The PDK used here is IHP SG13G2 with a modified .lib file: the timing, capacitance and power values were changed, while the .lef, .gds and wire RC files are unchanged. All results below are for the modified .lib, and differ from what the original PDK gives.

### src/rtl/flash_read_if.sv
// Signal bundle between flash_read, its user-side read port and the spi_master
// byte handshake. The controller uses the master modport.
interface flash_read_if;
    logic        rden;
    logic [23:0] rdaddr;
    logic [7:0]  rdlen;
    logic [7:0]  rddata;
    logic        rddata_vld;
    logic        rdbusy;
    logic        rddone;
    logic        rdfail;
    logic        done;
    logic [7:0]  dout;
    logic        req;
    logic [7:0]  din;
    logic        finish;

    modport master (
        input  rden, rdaddr, rdlen, done, dout,
        output rddata, rddata_vld, rdbusy, rddone, rdfail, req, din, finish
    );

    modport slave (
        output rden, rdaddr, rdlen, done, dout,
        input  rddata, rddata_vld, rdbusy, rddone, rdfail, req, din, finish
    );
endinterface

### src/rtl/flash_read.sv
// SPI NOR READ DATA (0x03) sequencer: command, 24-bit address, then rdlen data
// bytes clocked through spi_master's req/done handshake, with per-byte timeout.
module flash_read #(
    parameter logic [7:0]  CMD_READ   = 8'h03,
    parameter logic [7:0]  DUMMY_BYTE = 8'h00,
    parameter int unsigned TIMEOUT    = 1024
) (
    input logic          clk,
    input logic          rst_n,
    flash_read_if.master bus
);
    localparam int unsigned       WCNT_W    = $clog2(TIMEOUT + 1);
    localparam logic [WCNT_W-1:0] WCNT_LAST = WCNT_W'(TIMEOUT - 1);

    typedef enum logic [2:0] {IDLE, CMD, ADDR, DATA, END} state_t;

    state_t            state_q;
    logic              wait_q;
    logic [23:0]       addr_q;
    logic [8:0]        remain_q;
    logic [1:0]        idx_q;
    logic [WCNT_W-1:0] wcnt_q;
    logic              req_q;
    logic              finish_q;
    logic              vld_q;
    logic              rddone_q;
    logic              rdfail_q;
    logic              busy_q;
    logic [7:0]        din_q;
    logic [7:0]        rddata_q;

    assign bus.req        = req_q;
    assign bus.din        = din_q;
    assign bus.finish     = finish_q;
    assign bus.rddata     = rddata_q;
    assign bus.rddata_vld = vld_q;
    assign bus.rddone     = rddone_q;
    assign bus.rdfail     = rdfail_q;
    assign bus.rdbusy     = busy_q;

    always_ff @(posedge clk or negedge rst_n) begin
        if (!rst_n) begin
            state_q  <= IDLE;
            wait_q   <= 1'b0;
            addr_q   <= '0;
            remain_q <= '0;
            idx_q    <= '0;
            wcnt_q   <= '0;
            req_q    <= 1'b0;
            finish_q <= 1'b0;
            vld_q    <= 1'b0;
            rddone_q <= 1'b0;
            rdfail_q <= 1'b0;
            busy_q   <= 1'b0;
            din_q    <= '0;
            rddata_q <= '0;
        end else begin
            req_q    <= 1'b0;
            vld_q    <= 1'b0;
            rddone_q <= 1'b0;
            rdfail_q <= 1'b0;

            case (state_q)
                IDLE: begin
                    finish_q <= 1'b0;
                    if (bus.rden) begin
                        addr_q   <= bus.rdaddr;
                        remain_q <= (bus.rdlen == 8'd0) ? 9'd256 : {1'b0, bus.rdlen};
                        busy_q   <= 1'b1;
                        req_q    <= 1'b1;
                        din_q    <= CMD_READ;
                        wait_q   <= 1'b0;
                        state_q  <= CMD;
                    end
                end

                END: begin
                    rddone_q <= 1'b1;
                    busy_q   <= 1'b0;
                    state_q  <= IDLE;
                end

                default: begin
                    // wait_q==0 is the req (SEND) cycle; done is only honoured in WAIT.
                    if (!wait_q) begin
                        wait_q <= 1'b1;
                        wcnt_q <= '0;
                    end else if (bus.done) begin
                        wait_q <= 1'b0;
                        if (state_q == CMD) begin
                            idx_q   <= 2'd0;
                            din_q   <= addr_q[23:16];
                            req_q   <= 1'b1;
                            state_q <= ADDR;
                        end else if (state_q == ADDR) begin
                            req_q <= 1'b1;
                            if (idx_q == 2'd2) begin
                                din_q    <= DUMMY_BYTE;
                                finish_q <= (remain_q == 9'd1);
                                state_q  <= DATA;
                            end else begin
                                idx_q <= idx_q + 2'd1;
                                din_q <= (idx_q == 2'd0) ? addr_q[15:8] : addr_q[7:0];
                            end
                        end else begin
                            rddata_q <= bus.dout;
                            vld_q    <= 1'b1;
                            remain_q <= remain_q - 9'd1;
                            if (remain_q == 9'd1) begin
                                finish_q <= 1'b0;
                                state_q  <= END;
                            end else begin
                                req_q    <= 1'b1;
                                din_q    <= DUMMY_BYTE;
                                finish_q <= (remain_q == 9'd2);
                            end
                        end
                    end else if (wcnt_q == WCNT_LAST) begin
                        // Abort: finish pulses with rdfail so spi_master drops cs.
                        rdfail_q <= 1'b1;
                        finish_q <= 1'b1;
                        busy_q   <= 1'b0;
                        wait_q   <= 1'b0;
                        state_q  <= IDLE;
                    end else begin
                        wcnt_q <= wcnt_q + 1'b1;
                    end
                end
            endcase
        end
    end
endmodule

### src/flat_wrapper.sv
// flat-port wrapper written by rule: the top's interface ports become plain ports
module flash_read_flat 
#(
    parameter logic [7:0]  CMD_READ   = 8'h03,
    parameter logic [7:0]  DUMMY_BYTE = 8'h00,
    parameter int unsigned TIMEOUT    = 1024
)
  (clk, rst_n, bus_rden, bus_rdaddr, bus_rdlen, bus_done, bus_dout, bus_rddata, bus_rddata_vld, bus_rdbusy, bus_rddone, bus_rdfail, bus_req, bus_din, bus_finish);
  flash_read_if bus_i ();
  input logic clk;
  input logic rst_n;
  input wire logic [$bits(bus_i.rden)-1:0] bus_rden;
  input wire logic [$bits(bus_i.rdaddr)-1:0] bus_rdaddr;
  input wire logic [$bits(bus_i.rdlen)-1:0] bus_rdlen;
  input wire logic [$bits(bus_i.done)-1:0] bus_done;
  input wire logic [$bits(bus_i.dout)-1:0] bus_dout;
  output wire logic [$bits(bus_i.rddata)-1:0] bus_rddata;
  output wire logic [$bits(bus_i.rddata_vld)-1:0] bus_rddata_vld;
  output wire logic [$bits(bus_i.rdbusy)-1:0] bus_rdbusy;
  output wire logic [$bits(bus_i.rddone)-1:0] bus_rddone;
  output wire logic [$bits(bus_i.rdfail)-1:0] bus_rdfail;
  output wire logic [$bits(bus_i.req)-1:0] bus_req;
  output wire logic [$bits(bus_i.din)-1:0] bus_din;
  output wire logic [$bits(bus_i.finish)-1:0] bus_finish;
  assign bus_i.rden = bus_rden;
  assign bus_i.rdaddr = bus_rdaddr;
  assign bus_i.rdlen = bus_rdlen;
  assign bus_i.done = bus_done;
  assign bus_i.dout = bus_dout;
  assign bus_rddata = bus_i.rddata;
  assign bus_rddata_vld = bus_i.rddata_vld;
  assign bus_rdbusy = bus_i.rdbusy;
  assign bus_rddone = bus_i.rddone;
  assign bus_rdfail = bus_i.rdfail;
  assign bus_req = bus_i.req;
  assign bus_din = bus_i.din;
  assign bus_finish = bus_i.finish;
  flash_read #(.CMD_READ(CMD_READ), .DUMMY_BYTE(DUMMY_BYTE), .TIMEOUT(TIMEOUT)) u_core (.clk(clk), .rst_n(rst_n), .bus(bus_i));
endmodule
### config.mk
export PLATFORM = ihp-sg13g2
export DESIGN_NAME = flash_read_flat
export DESIGN_NICKNAME = d
export VERILOG_FILES = /design/src/rtl/flash_read_if.sv /design/src/rtl/flash_read.sv /design/src/flat_wrapper.sv
export SDC_FILE = /design/constraint.sdc
export NUM_CORES = 1
export LEC_CHECK = 0
export BUFFER_PORTS_ARGS = -buffer_cell sg13g2_buf_2
export CAP_MARGIN = 20
export CORE_MARGIN = 20
export CORE_UTILIZATION = 55
export CTS_CLUSTER_SIZE = 8
export DETAILED_ROUTE_END_ITERATION = 8
export LIB_FILES = /design/modified/sg13g2_stdcell_typ_1p20V_25C.lib
export PLACE_DENSITY = 0.9
export SYNTH_ARGS = -nofsm -noshare
export SYNTH_HDL_FRONTEND = slang
export SYNTH_SLANG_ARGS = --single-unit
### constraint.sdc
create_clock -name clk -period 1.1 [get_ports clk]
set_input_delay 0.055 -clock clk [delete_from_list [all_inputs] [get_ports clk]]
set_output_delay 0.055 -clock clk [all_outputs]
set_load 0.02 [all_outputs]
### ihp-sg13g2_excerpts/config.mk
# Excerpt of ihp-sg13g2/config.mk
# The design's config.mk overrides what is set with ?=.
export DONT_USE_CELLS += \
sg13g2_lgcp_1 \
sg13g2_sighold \
sg13g2_slgcp_1 \
sg13g2_dfrbp_2
export IO_PLACER_V ?= Metal2
export IO_PLACER_H ?= Metal3
export CORE_MARGIN ?= 17.5
export PLACE_DENSITY ?= 0.65
export MIN_ROUTING_LAYER    ?= Metal2
export MAX_ROUTING_LAYER    ?= Metal5
### ihp-sg13g2_excerpts/tech.lef
# Excerpt of ihp-sg13g2/lef/sg13g2_tech.lef
LAYER Metal2
  TYPE ROUTING ;
  DIRECTION VERTICAL ;
  PITCH 0.48 ;
  WIDTH 0.20 ;
END Metal2
LAYER Metal3
  TYPE ROUTING ;
  DIRECTION HORIZONTAL ;
  PITCH 0.42 ;
  WIDTH 0.20 ;
END Metal3
LAYER Metal4
  TYPE ROUTING ;
  DIRECTION VERTICAL ;
  PITCH 0.48 ;
  WIDTH 0.20 ;
END Metal4
LAYER Metal5
  TYPE ROUTING ;
  DIRECTION HORIZONTAL ;
  PITCH 0.42 ;
  WIDTH 0.20 ;
END Metal5
# Excerpt of ihp-sg13g2/lef/sg13g2_stdcell.lef
SITE CoreSite
  CLASS CORE ;
  SIZE 0.48 BY 3.78 ;
END CoreSite
### ihp-sg13g2_excerpts/setRC.tcl
# Excerpt of ihp-sg13g2/setRC.tcl
# Resistance in kohm and capacitance in pF, per um of wire. Final timing uses extracted values instead.
set_layer_rc -layer Metal2 -resistance 2.53519E-03 -capacitance 1.69121E-04
set_layer_rc -layer Metal3 -resistance 1.54329E-03 -capacitance 1.82832E-04
set_layer_rc -layer Metal4 -resistance 6.31424E-04 -capacitance 1.66454E-04
set_layer_rc -layer Metal5 -resistance 6.84051E-04 -capacitance 8.57431E-05
set_wire_rc -signal -resistance 2.07259E-03 -capacitance 1.73072E-04
set_wire_rc -clock -resistance 2.48603E-03 -capacitance 1.44812E-04
### ihp-sg13g2_excerpts/modified/cells.lib
/* modified .lib: these are not the original PDK's values */
/* An excerpt, not the whole library; the values are the modified ones that the flow read. Cells:
   for some kinds of gate, the type with the most instances after synthesis of the first run. Some
   cells of the worst setup path after layout of the first run are included. Some of that path's
   arcs have their delay table, with only the index points near the path's slews and loads. Of an
   arc's conditions, only those that set its delay on the path are kept. The other tables are
   samples, cut to their first index points. Everything else is left out. */
/* /design/modified/sg13g2_stdcell_typ_1p20V_25C.lib (modified) */
library (sg13g2_stdcell_typ_1p20V_25C) {
  delay_model : table_lookup;
  capacitive_load_unit (1,pf);
  leakage_power_unit : "1pW";
  time_unit : "1ns";
  voltage_unit : "1V";
  input_threshold_pct_fall : 50;
  input_threshold_pct_rise : 50;
  nom_voltage : 1.2;
  output_threshold_pct_fall : 50;
  output_threshold_pct_rise : 50;
  slew_lower_threshold_pct_fall : 20;
  slew_lower_threshold_pct_rise : 20;
  slew_upper_threshold_pct_fall : 80;
  slew_upper_threshold_pct_rise : 80;
  power_lut_template (POWER_7x7ds1) {
    variable_1 : input_transition_time;
    variable_2 : total_output_net_capacitance;
  }
  lu_table_template (TIMING_DELAY_7x7ds1) {
    variable_1 : input_net_transition;
    variable_2 : total_output_net_capacitance;
  }
  power_lut_template (passive_POWER_7x1ds1) {
    variable_1 : input_transition_time;
  }
  cell (sg13g2_a21o_1) {
    area : 12.7008;
    pin (X) {
      direction : "output";
      function : "((A1*A2)+B1)";
      timing () {
        related_pin : "B1";
        timing_sense : positive_unate;
        timing_type : combinational;
        when : "(A1 * !A2)";
        cell_rise (TIMING_DELAY_7x7ds1) {
          index_1 ("0.0186, 0.0966");
          index_2 ("0.001, 0.0234, 0.039");
          values ( \
            "0.051836, 0.116798, 0.159205", \
            "0.0852096, 0.151701, 0.19424" \
          );
        }
      }
    }
    pin (A1) {
      direction : "input";
      capacitance : 0.00225559;
    }
    pin (A2) {
      direction : "input";
      capacitance : 0.00233009;
    }
    pin (B1) {
      direction : "input";
      capacitance : 0.00218425;
    }
  }
  cell (sg13g2_a21oi_1) {
    area : 9.072;
    cell_leakage_power : 76.6996;
    pin (Y) {
      direction : "output";
      function : "!((A1*A2)+B1)";
    }
    pin (A1) {
      direction : "input";
      capacitance : 0.00250155;
    }
    pin (A2) {
      direction : "input";
      capacitance : 0.00253108;
    }
    pin (B1) {
      direction : "input";
      capacitance : 0.00238898;
    }
  }
  cell (sg13g2_and2_1) {
    area : 9.072;
    cell_leakage_power : 86.6943;
    pin (X) {
      direction : "output";
      function : "(A*B)";
      timing () {
        related_pin : "B";
        timing_sense : positive_unate;
        timing_type : combinational;
        cell_fall (TIMING_DELAY_7x7ds1) {
          index_1 ("0.0186, 0.0966");
          index_2 ("0.001, 0.0234");
          values ( \
            "0.0350235, 0.06724", \
            "0.0554986, 0.0883597" \
          );
        }
      }
    }
    pin (A) {
      direction : "input";
      capacitance : 0.00249171;
    }
    pin (B) {
      direction : "input";
      capacitance : 0.0024854;
    }
  }
  cell (sg13g2_buf_1) {
    area : 7.2576;
    cell_leakage_power : 91.5631;
    pin (X) {
      direction : "output";
      function : "A";
      timing () {
        related_pin : "A";
        timing_sense : positive_unate;
        timing_type : combinational;
        cell_fall (TIMING_DELAY_7x7ds1) {
          index_1 ("0.0966, 0.174, 0.3294");
          index_2 ("0.001, 0.0234");
          values ( \
            "0.0803524, 0.133608", \
            "0.0990957, 0.153656", \
            "0.124761, 0.182914" \
          );
        }
      }
    }
    pin (A) {
      direction : "input";
      capacitance : 0.00176544;
    }
  }
  cell (sg13g2_buf_2) {
    area : 9.072;
    pin (X) {
      direction : "output";
      function : "A";
      timing () {
        related_pin : "A";
        timing_sense : positive_unate;
        timing_type : combinational;
        cell_fall (TIMING_DELAY_7x7ds1) {
          index_1 ("0.0186, 0.0966");
          index_2 ("0.001, 0.0468");
          values ( \
            "0.0573848, 0.115214", \
            "0.091489, 0.15054" \
          );
        }
      }
    }
    pin (A) {
      direction : "input";
      capacitance : 0.00204302;
    }
  }
  cell (sg13g2_dfrbpq_1) {
    area : 48.9888;
    cell_leakage_power : 311.415;
    pin (Q) {
      direction : "output";
      function : "IQ";
      timing () {
        related_pin : "CLK";
        timing_sense : non_unate;
        timing_type : rising_edge;
        cell_rise (TIMING_DELAY_7x7ds1) {
          index_1 ("0.0186, 0.0966, 0.174");
          index_2 ("0.001, 0.0234");
          values ( \
            "0.0859716, 0.121856", \
            "0.106636, 0.142836", \
            "0.120754, 0.156888" \
          );
        }
      }
    }
    pin (CLK) {
      direction : "input";
      capacitance : 0.00285277;
      internal_power () {
        rise_power (passive_POWER_7x1ds1) {
          index_1 ("0.0186, 0.0966, 0.174");
          values ( \
            "0.00927931, 0.00895482, 0.008977" \
          );
        }
      }
    }
    pin (D) {
      direction : "input";
      capacitance : 0.00146221;
    }
    pin (RESET_B) {
      direction : "input";
      capacitance : 0.00523926;
    }
    ff (IQ,IQN) {
      clear : "RESET_B'";
      clocked_on : "CLK";
      next_state : "D";
    }
  }
  cell (sg13g2_inv_1) {
    area : 5.4432;
    cell_leakage_power : 32.7617;
    pin (Y) {
      direction : "output";
      function : "!(A)";
      timing () {
        related_pin : "A";
        timing_sense : negative_unate;
        timing_type : combinational;
        cell_rise (TIMING_DELAY_7x7ds1) {
          index_1 ("0.0186, 0.0966, 0.174");
          index_2 ("0.001, 0.0234, 0.039");
          values ( \
            "0.0162461, 0.0670686, 0.101228", \
            "0.0314684, 0.100629, 0.13615", \
            "0.0390728, 0.127214, 0.166877" \
          );
        }
      }
    }
    pin (A) {
      direction : "input";
      capacitance : 0.00266673;
    }
  }
  cell (sg13g2_mux2_1) {
    area : 18.144;
    cell_leakage_power : 206.925;
    pin (X) {
      direction : "output";
      function : "(!S*A0)+(S*A1)";
      timing () {
        related_pin : "A0";
        timing_sense : positive_unate;
        timing_type : combinational;
        cell_rise (TIMING_DELAY_7x7ds1) {
          index_1 ("0.0186, 0.0966");
          index_2 ("0.001, 0.0234");
          values ( \
            "0.0575442, 0.108982", \
            "0.0834113, 0.135091" \
          );
        }
      }
      internal_power () {
        related_pin : "S";
        rise_power (POWER_7x7ds1) {
          index_1 ("0.0186, 0.0966");
          index_2 ("0.001, 0.0234, 0.039");
          values ( \
            "0.00953061, 0.00993024, 0.00995911", \
            "0.0094347, 0.00981407, 0.00987539" \
          );
        }
      }
    }
    pin (A0) {
      direction : "input";
      capacitance : 0.00236347;
    }
    pin (A1) {
      direction : "input";
      capacitance : 0.00245192;
    }
    pin (S) {
      direction : "input";
      capacitance : 0.00429276;
    }
  }
  cell (sg13g2_nand2_1) {
    area : 7.2576;
    cell_leakage_power : 41.4353;
    pin (Y) {
      direction : "output";
      function : "!(A*B)";
    }
    pin (A) {
      direction : "input";
      capacitance : 0.00239532;
    }
    pin (B) {
      direction : "input";
      capacitance : 0.00247184;
    }
  }
  cell (sg13g2_nand3_1) {
    area : 9.072;
    pin (Y) {
      direction : "output";
      function : "!(A*B*C)";
      timing () {
        related_pin : "C";
        timing_sense : negative_unate;
        timing_type : combinational;
        cell_fall (TIMING_DELAY_7x7ds1) {
          index_1 ("0.0966, 0.174");
          index_2 ("0.0234, 0.039, 0.0648");
          values ( \
            "0.194674, 0.275956, 0.409882", \
            "0.217659, 0.300013, 0.434236" \
          );
        }
      }
    }
    pin (A) {
      direction : "input";
      capacitance : 0.00239021;
    }
    pin (B) {
      direction : "input";
      capacitance : 0.00249788;
    }
    pin (C) {
      direction : "input";
      capacitance : 0.00247271;
    }
  }
  cell (sg13g2_nor2_1) {
    area : 7.2576;
    cell_leakage_power : 44.7787;
    pin (Y) {
      direction : "output";
      function : "!(A+B)";
      timing () {
        related_pin : "B";
        timing_sense : negative_unate;
        timing_type : combinational;
        cell_rise (TIMING_DELAY_7x7ds1) {
          index_1 ("0.0186, 0.0966, 0.174");
          index_2 ("0.001, 0.0234");
          values ( \
            "0.0233928, 0.110803", \
            "0.0384901, 0.134104", \
            "0.046645, 0.156056" \
          );
        }
      }
    }
    pin (A) {
      direction : "input";
      capacitance : 0.00243254;
    }
    pin (B) {
      direction : "input";
      capacitance : 0.00233525;
    }
  }
  cell (sg13g2_o21ai_1) {
    area : 9.072;
    cell_leakage_power : 58.2544;
    pin (Y) {
      direction : "output";
      function : "!((A1+A2)*B1)";
      timing () {
        related_pin : "A1";
        timing_sense : negative_unate;
        timing_type : combinational;
        cell_rise (TIMING_DELAY_7x7ds1) {
          index_1 ("0.0186, 0.0966");
          index_2 ("0.001, 0.0234");
          values ( \
            "0.0594889, 0.199028", \
            "0.08486, 0.227868" \
          );
        }
      }
      internal_power () {
        related_pin : "B1";
        rise_power (POWER_7x7ds1) {
          index_1 ("0.0186, 0.0966");
          index_2 ("0.001, 0.0234, 0.039");
          values ( \
            "0.00138091, 0.00179967, 0.00179346", \
            "0.00125586, 0.00160722, 0.00163899" \
          );
        }
      }
    }
    pin (A1) {
      direction : "input";
      capacitance : 0.00256238;
    }
    pin (A2) {
      direction : "input";
      capacitance : 0.00253886;
    }
    pin (B1) {
      direction : "input";
      capacitance : 0.00243932;
    }
  }
  cell (sg13g2_or4_1) {
    area : 14.5152;
    cell_leakage_power : 79.4298;
    pin (X) {
      direction : "output";
      function : "(A+B+C+D)";
      timing () {
        related_pin : "A";
        timing_sense : positive_unate;
        timing_type : combinational;
        cell_rise (TIMING_DELAY_7x7ds1) {
          index_1 ("0.0186, 0.0966, 0.174");
          index_2 ("0.001, 0.0234, 0.039");
          values ( \
            "0.0371525, 0.0754551, 0.0997568", \
            "0.0608465, 0.0990649, 0.123375", \
            "0.0772195, 0.116117, 0.140339" \
          );
        }
      }
    }
    pin (A) {
      direction : "input";
      capacitance : 0.00274312;
    }
    pin (B) {
      direction : "input";
      capacitance : 0.00264698;
    }
    pin (C) {
      direction : "input";
      capacitance : 0.00261225;
    }
    pin (D) {
      direction : "input";
      capacitance : 0.00252523;
    }
  }
}
# results with the modified .lib
; ---- Cells and area after synthesis of the first run, for the excerpt's cell types
[synth_cell_usage]
columns = cell, n, total_area_um2
row1 = dfrbpq_1, 72, 3527.2
row2 = mux2_1, 43, 780.2
row3 = o21ai_1, 40, 362.9
row4 = nor2_1, 26, 188.7
row5 = nand2_1, 23, 166.9
row6 = a21oi_1, 22, 199.6
row7 = a21o_1, 16, 203.2
row8 = inv_1, 11, 59.9
row9 = buf_1, 10, 72.6
row10 = and2_1, 7, 63.5
row11 = nand3_1, 5, 45.4
row12 = or4_1, 2, 29.0
row13 = buf_2, 2, 18.1
row14 = types not in the excerpt (15), 59, 663.7
row15 = total, 338, 6380.9

; ---- Cell delays on the worst setup path of the routed design of the first run
; Loads are pin plus wire capacitance. Wire resistance can move a delay away from a plain table lookup.
[layout_path_start]
kind = input -> register
port_arrival_ns = 0.0550
[layout_path_arcs]
columns = cell, arc, edges, wire_delay_in_ns, in_slew_ns, fanout, load_cap_pF, arc_delay_ns
row1 = dlygate4sd3_1, A -> X, fall -> fall, 0.0000, 0.0001, 1, 0.0025, 0.3326
row2 = buf_2, A -> X, fall -> fall, 0.0000, 0.0334, 7, 0.0322, 0.1027
row3 = and2_1, B -> X, fall -> fall, 0.0008, 0.0579, 2, 0.0082, 0.0558
row4 = nor2_1, B -> Y, fall -> rise, 0.0000, 0.0205, 4, 0.0188, 0.0935
row5 = nand3_1, C -> Y, rise -> fall, 0.0002, 0.1117, 6, 0.0252, 0.2083
row6 = buf_1, A -> X, fall -> fall, 0.0004, 0.1995, 5, 0.0196, 0.1489
row7 = nor3_1, B -> Y, fall -> rise, 0.0002, 0.0676, 1, 0.0034, 0.0716
row8 = a21o_1, B1 -> X, rise -> rise, 0.0000, 0.0581, 1, 0.0056, 0.0821
[layout_capture]
t_arrival_ns = 1.1524
required_time_ns = 1.3240
setup_slack_ns = 0.1716

# results with the modified .lib
==> impl_metrics.ini, run 1 <==
[run]
maxCapViolations = 0

[global_route]
use_metal3_pct = 11.43
grt_util_metal2_pct = 24.99
metal4_usage_pct = 1.603
grt.total_usage_pct = 9.015
grt_pass1_wl_um = 21540
grt.busiest_layer = Metal2
grt_max_degree = 17
grt_pass1_vias = 3045
grt.overflow.total = 0
grt_antenna_before_repair = 0

[routing]
wire_per_inst_um = 29.40
drt_first_pass_iters = 4
drtIter0Drc = 285
routed_via_density = 6.497
antenna_left = 0
vias = 3177
drc = 0
routed_wl_um = 14380

[finish]
n_antenna_cell = 0
fin_nets = 527
layout-drive-gt1-share_pct = 19.43
area.growth.synth_to_final_pct = 29.20
fin_area_um2 = 8245

[placed_design]
place_hpwl_um = 9309
pre_cts_ws_ns = 0.2350
gp_congestion = 0.5261
io_buffers = 65
post_dp_cell_area_um2 = 7051

[logic_synthesis]
yosys.area.top_type = dfrbpq_1
synth.most_common_cell = dfrbpq_1
syn_nets = 382
syn_avg_cell_area_um2 = 18.88
synthTopCellsByArea = dfrbpq_1 (55%), mux2_1 (12%), o21ai_1 (5.7%), a21o_1 (3.2%), a21oi_1 (3.1%)
synthCells = 338
yosys.area.top_type_share_pct = 55.28
yosys_most_used_dff = dfrbpq_1
synth_area_um2 = 6381
ys_seq_area_share_pct = 55.28
synth_warnings = 1
synth_cell_types = 28
ys_ff_latch = 72
synthTopCellsByCount = dfrbpq_1 (72), mux2_1 (43), o21ai_1 (40)

[floorplanning]
top_level_ports = 66
taps = 0
dieArea_um2 = 21820
rows = 27
core-area_um2 = 10970
initial_core_util_pct = 58.15
fp.dieW_um = 147.7
die_h_um = 147.7

[timing]
slew_viol_final = 0
worst_pin_slew_ns = 0.2240
rsz0062_at_grt = no
fin_skew_ns = 0.01473
period_share_pct = 84.40
slew_headroom_pct = 91.07
finalWorstSetupSlack_ns = 0.1716
drv_fanout = 1
fin_crit_ns = 0.9284
finalSetupViolCount = 0
hold_viol_final = 0
tns_ns = 0
fmax_mhz = 1077

[clock_network]
cts-resized-gates = 0
numCtsBuffers = 17
htreeDepth = 4
cts_tree = built
cts_root_buffer = buf_4
clk_path_buf_depth = 2
clock_sinks = 72
clock_latency_ns = 0.29
clk_pin_slew_worst_paths_ns = 0.03

[worst_setup_path]
critPathMaxFanout = 7
start_kind = input port
worst-r2r-setup-slack_ns = 0.19
end_kind = flip-flop
worstSetupPathType = in -> reg
cp.required_ns = 1.32
rr_endpoint = u_core.remain_q[5]
slowest_stage = dlygate4sd3_1
critPathArrivalTime_ns = 1.15
r2r_cells = 7
max_stage_delay_ns = 0.33
path_cells = dlygate4sd3_1, buf_2, and2_1, nor2_1, nand3_1, buf_1, nor3_1, a21o_1
reg2reg_from = u_core.state_q[0]

[worst_hold_path]
min_path_cells = 3
hold-path-endpoint = u_core.addr_q[22]
hp-start = bus_rden
min_path_type = in -> reg

[power_and_ir_drop]
cellPowerDensity_nw_per_um2 = 1094
power_leakage_nw = 175.1
ir_worst_vdd_mv = 32.26

[run_status]
status = finished with violations
violations = fanout limit
-- registers in the layout, indices dropped and copies added (netlist names) --
signal	flops
u_core.addr_q	24
u_core.bus.din	8
u_core.bus.finish	1
u_core.bus.rdbusy	1
u_core.bus.rddata	8
u_core.bus.rddata_vld	1
u_core.bus.rddone	1
u_core.bus.rdfail	1
u_core.bus.req	1
u_core.idx_q	2
u_core.remain_q	9
u_core.state_q	3
u_core.wait_q	1
u_core.wcnt_q	11
-- kinds of logic after synthesis --
family | Yosys count | synth area share, %
AND/OR/NAND/NOR | 106 | 14.64
multiplexers | 43 | 12.23
flip-flops | 72 | 55.28
AO/OA/AOI/OAI | 90 | 14.15
buffers and inverters | 27 | 3.697
-- metal layers --
layer / vias up / wire (µm) / part of all wire [%]
Metal4: 0 / 1395 / 9.7
Metal5: - / 0 / 0
Metal1: 1552 / - / -
Metal3: 173 / 5289 / 37
Metal2: 1452 / 7692 / 54
-- stage by stage --
stage	cells	power, mW	utilization (%)	hold slack [ns]
finish	489	9.017	75.13	0.04276
floorplan	338	6.286	-	0.1084
detailed placement	422	7.067	64.25	0.1526
CTS	489	8.875	75.13	0.02029
global route	489	9.427	75.13	0.01814
global placement	422	6.935	64.25	0.1519
-- cells in the final DEF (no fill, tap or decap), drive strengths merged --
| master | count |
|---|---|
| buf | 125 |
| mux2 | 43 |
| inv | 11 |
| nor4 | 3 |
| nand3b | 3 |
| nor2 | 26 |
| o21ai | 40 |
| nand3 | 5 |
| and2 | 7 |
| nand4 | 3 |
| nand2b | 8 |
| a21oi | 24 |
| and4 | 1 |
| or3 | 2 |
| and3 | 2 |
| dlygate4sd3 | 42 |
| nand2 | 24 |
| nor3 | 12 |
| or4 | 2 |
| a21o | 16 |
| dfrbpq | 72 |
| nor2b | 8 |
| a22oi | 10 |
-- power by group --
part	switching (mW)	internal, mW
combinational	1.40	1.32
sequential	0.429	4.10
clock	0.697	1.07
-- area by class of cell --
type	count	area (µm²)
sequential	72	3527
clock buffer	25	508.0
fill	409	2729
multi-input combinational	239	2618
inverter	11	59.88
timing repair buffer	142	1531
-- critical path, delay by kind of cell --
family / cells / cell delay [ns]
compound gates: 1 / 0.08
buf+inv: 3 / 0.58
simple gates: 4 / 0.43
-- how the worst max path moves through the flow --
| stage | start | endpoint | cells past startpoint |
|---|---|---|---|
| floorplan | u_core.state_q[1] | u_core.remain_q[6] | 8 |
| global placement | u_core.state_q[0] | u_core.remain_q[4] | 7 |
| detailed placement | u_core.state_q[2] | u_core.bus.rddata[5] | 5 |
| global route | u_core.state_q[0] | u_core.remain_q[5] | 7 |
| CTS | bus_done | u_core.bus.rddata[6] | 6 |
| finish | bus_done | u_core.wcnt_q[7] | 8 |
-- repair_timing --
| item | 4_1_cts | 5_1_grt |
|---|---|---|
| setup endpoints to repair | 0 | 0 |
| hold buffers | 42 | 0 |
| hold endpoints to repair | 43 | 0 |
| setup buffers | 0 | 0 |
Power figures use the tool's default switching activity.
==> run 2: changes to the inputs <==
- clock period: 1.1 -> 0.9 ns (I/O delays scaled with it)
# results with the modified .lib
==> impl_metrics.ini, run 2 (same netlist as run 1, synthesis figures left out) <==
[finish]
top_register = u_core.addr_q
largest_reg_flops = 24
most-common-layout-cells = buf_2 (72), dfrbpq_1 (72), mux2_1 (43), dlygate4sd3_1 (41), o21ai_1 (40)
fin_nets = 535
n_antenna_cell = 0
utilization_pct = 75.78
largest_registers = u_core.addr_q: 24 flops, u_core.wcnt_q: 11 flops, u_core.remain_q: 9 flops
layout-drive-gt1-share_pct = 20.72
area.growth.synth_to_final_pct = 30.31
fin_cells = 497

[floorplanning]
initial_core_util_pct = 58.15
die_h_um = 147.7
fp.dieW_um = 147.7
rows = 27
core-area_um2 = 10970
taps = 0
top_level_ports = 66
dieArea_um2 = 21820

[placed_design]
gp_congestion = 0.5251
pre_cts_ws_ns = 0.06438
place_hpwl_um = 9727
post-place-cells = 428
io_buffers = 65

[timing]
slew_headroom_pct = 90.35
fin_crit_ns = 0.8627
fmax_mhz = 1159
worst_pin_slew_ns = 0.2420
slew_viol_final = 0
rsz0062_at_grt = yes
hold-worst-slack_ns = 0.04329
period_share_pct = 95.86
finalSetupViolCount = 0
finalWorstSetupSlack_ns = 0.03727
fin_skew_ns = 0.005930
drv_fanout = 1
hold_viol_final = 0

[run_status]
status = finished with violations
violations = fanout limit

[power_and_ir_drop]
ir_worst_vdd_mv = 23.76
cellPowerDensity_nw_per_um2 = 1354
p_total_mw = 11.26
power_leakage_nw = 170.2

[worst_setup_path]
critPathArrivalTime_ns = 1.07
critPathMaxFanout = 4
cp.required_ns = 1.11
end_kind = flip-flop
start_kind = flip-flop
worstSetupPathType = reg -> reg

[clock_network]
htreeDepth = 4
numCtsBuffers = 17
clock_latency_ns = 0.28
cts_tree = built
clock_sinks = 72
cts_root_buffer = buf_4
clk_path_buf_depth = 2
clk_pin_slew_worst_paths_ns = 0.03

[routing]
dr_wl_metal3_um = 5668
drc = 0
routed_wl_um = 15220
wire_per_inst_um = 30.62
vias = 3291
routed_via_density = 6.622
wirelength_metal2_um = 8376
antenna_left = 0
drt_first_pass_iters = 5
drtIter0Drc = 295
wl_metal4_um = 1152

[global_route]
grt_max_degree = 17
grt_pass1_vias = 3253
grt_pass1_wl_um = 23000
grt_antenna_before_repair = 0
grt.total_usage_pct = 9.579
grt.overflow.total = 0

[run]
maxCapViolations = 0

[worst_hold_path]
min_path_type = in -> reg
## run 2: cell types whose count changed in the layout (fill, tap and decap cells not counted), sizes merged
cell | before | now
dlygate4sd3 | 42 | 41
buf | 125 | 134
## run 2: what timing repair did
item	in CTS	in global routing
gates resized for setup	0	4
endpoints found under the setup margin	0	16
hold endpoints to repair	41	0
setup buffers	0	3
hold buffers	41	0
## run 2: area by class of cell
cell class                 count  area (µm²)
inverter                      11       59.88
timing repair buffer         150        1591
clock buffer                  25       508.0
fill                         423        2658
multi-input combinational    239        2629
sequential                    72        3527
## run 2: path summary, 6_finish.rpt
path	from	endpoint	slack, ns	cells past startpoint
setup / recovery	u_core.remain_q[2]	u_core.remain_q[7]	0.04	7
hold / removal	bus_rden	u_core.wait_q	0.04	3
setup reg to reg	u_core.remain_q[2]	u_core.remain_q[7]	0.04	7
hold reg to reg	u_core.wcnt_q[10]	u_core.wcnt_q[10]	0.16	2
max in group asynchronous	rst_n	u_core.addr_q[16]	0.52	3
min in group asynchronous	rst_n	u_core.bus.din[5]	0.06	2
## run 2: report_power, final
| part | internal, mW | switching (mW) | total (mW) |
|---|---|---|---|
| registers | 5.01 | 0.541 | 5.55 |
| logic | 1.66 | 1.83 | 3.50 |
| clock network | 1.30 | 0.905 | 2.21 |
## run 2: stage by stage
| step | area (µm²) | setup TNS [ns] |
|---|---|---|
| after floorplan | 6381 | 0 |
| after global placement | 7100 | 0 |
| after detailed placement | 7100 | 0 |
| after CTS | 8277 | 0 |
| after global routing | 8315 | -0.01022 |
| final | 8315 | 0 |
## run 2: metal layers
metal	share of wire, %	global-route usage, %	vias up
Metal1	-	-	1576
Metal2	55	27.68	1560
Metal3	37	11.95	152
Metal4	7.6	0.8337	3
Metal5	0.14	0	-
## run 2: critical path: stages, from the launching register on
cell	delay (ns)
dfrbpq_1	0.11
nor4_1	0.14
buf_1	0.14
nand3b_1	0.12
buf_1	0.10
nor3_1	0.06
a21oi_1	0.04
o21ai_1	0.08
==> run 3: changes to the inputs <==
- RECOVER_POWER: not set -> 25
# results with the modified .lib
==> impl_metrics.ini, run 3 (same netlist as run 1, synthesis figures left out) <==
[finish]
final_common_cell = dfrbpq_1
fin_nets = 535
largest_registers = u_core.addr_q: 24 flops, u_core.wcnt_q: 11 flops, u_core.remain_q: 9 flops
n_antenna_cell = 0
largest_reg_flops = 24
fin_cells = 497
top_register = u_core.addr_q
fin_area_um2 = 8312
utilization_pct = 75.74
area.growth.synth_to_final_pct = 30.25
most-common-layout-cells = dfrbpq_1 (72), buf_2 (70), mux2_1 (43), dlygate4sd3_1 (41), o21ai_1 (40)
layout-drive-gt1-share_pct = 20.32

[routing]
drtIter0Drc = 295
wire_per_inst_um = 30.54
drt_first_pass_iters = 4
wl_metal4_um = 1217
vias = 3273
dr_wl_metal3_um = 5610
routed_wl_um = 15180
antenna_left = 0
wirelength_metal2_um = 8306
routed_via_density = 6.586
drc = 0

[power_and_ir_drop]
power_leakage_nw = 170.1
internal-power_mw = 7.980
power_frac_clock_pct = 19.7
switching_power_mw = 3.274
cellPowerDensity_nw_per_um2 = 1354
ir_worst_vdd_mv = 23.61
p_comb_share_pct = 31.0
pwr-share-seq_pct = 49.3
p_total_mw = 11.25
p_sw_share_pct = 29.09

[global_route]
use_metal3_pct = 11.95
grt_util_metal2_pct = 27.68
grt.total_usage_pct = 9.579
grt.overflow.total = 0
grt_pass1_wl_um = 23000
grt_antenna_before_repair = 0
grt.busiest_layer = Metal2
grt_pass1_vias = 3253
metal4_usage_pct = 0.8337
grt_max_degree = 17

[worst_hold_path]
min_path_type = in -> reg

[floorplanning]
taps = 0
dieArea_um2 = 21820
rows = 27
initial_core_util_pct = 58.15
top_level_ports = 66
fp.dieW_um = 147.7
die_h_um = 147.7
core-area_um2 = 10970

[worst_setup_path]
start_kind = flip-flop
critPathArrivalTime_ns = 1.07
worstSetupPathType = reg -> reg
critPathMaxFanout = 4
cp.required_ns = 1.11
end_kind = flip-flop

[clock_network]
numCtsBuffers = 17
cts_root_buffer = buf_4
clock_latency_ns = 0.28
clock_sinks = 72
htreeDepth = 4
cts_tree = built
clk_pin_slew_worst_paths_ns = 0.03
clk_path_buf_depth = 2

[timing]
drv_fanout = 1
slew_viol_final = 0
fin_crit_ns = 0.8608
finalWorstSetupSlack_ns = 0.03925
fin_skew_ns = 0.006905
hold_viol_final = 0
worst_pin_slew_ns = 0.2424
slew_headroom_pct = 90.33
hold-worst-slack_ns = 0.04366
finalSetupViolCount = 0
fmax_mhz = 1162
period_share_pct = 95.64
rsz0062_at_grt = yes
tns_ns = 0

[placed_design]
gp_congestion = 0.5251
post_dp_cell_area_um2 = 7100
post-place-cells = 428
pre_cts_ws_ns = 0.06438
io_buffers = 65
place_hpwl_um = 9727

[run_status]
status = finished with violations
violations = fanout limit

[run]
maxCapViolations = 0
[run 3: cell count changes in the layout (fill, tap and decap cells not counted)]
cell | previous run | this run
buf_2 | 72 | 70
buf_1 | 37 | 39
[run 3: worst max-delay path: stages (launching register included)]
cell and delay [ns]:
dfrbpq_1 0.11, nor4_1 0.15, buf_1 0.13, nand3b_1 0.12
buf_1 0.10, nor3_1 0.06, a21oi_1 0.04, o21ai_1 0.08
[run 3: power by group through the flow]
| stage | sequential, mW | combinational, mW | clock (mW) |
|---|---|---|---|
| finish | 5.55 | 3.49 | 2.21 |
| global route | 5.64 | 3.78 | 2.36 |
| CTS | 5.50 | 3.32 | 2.17 |
| detailed placement | 5.52 | 3.17 | 0 |
| global placement | 5.46 | 3.03 | 0 |
| floorplan | 5.51 | 2.17 | 0 |
[run 3: layout make-up]
type	count	area, µm²
sequential	72	3527
fill	425	2662
multi-input combinational	239	2629
timing repair buffer	150	1588
clock buffer	25	508.0
inverter	11	59.88
[run 3: repair_timing]
item | in CTS | in global routing
endpoints found under the hold margin | 41 | 0
setup endpoints to repair | 0 | 16
setup buffers | 0 | 3
gates resized for setup | 0 | 4
hold buffers | 41 | 0
[run 3: final timing paths]
path                                     from                 end  slack, ns  depth (start not counted)
max                        u_core.remain_q[2]  u_core.remain_q[7]       0.04                          7
min                                  bus_rden  u_core.remain_q[0]       0.04                          4
max reg2reg                u_core.remain_q[2]  u_core.remain_q[7]       0.04                          7
min reg2reg                 u_core.wcnt_q[10]   u_core.wcnt_q[10]       0.16                          2
max in group asynchronous               rst_n   u_core.addr_q[16]       0.48                          3
min in group asynchronous               rst_n   u_core.bus.din[5]       0.10                          2
[run 3: layer usage]
layer	vias to the layer above	share of wire (%)
Metal1	1575	-
Metal5	-	0.28
Metal4	2	8.0
Metal2	1548	55
Metal3	148	37
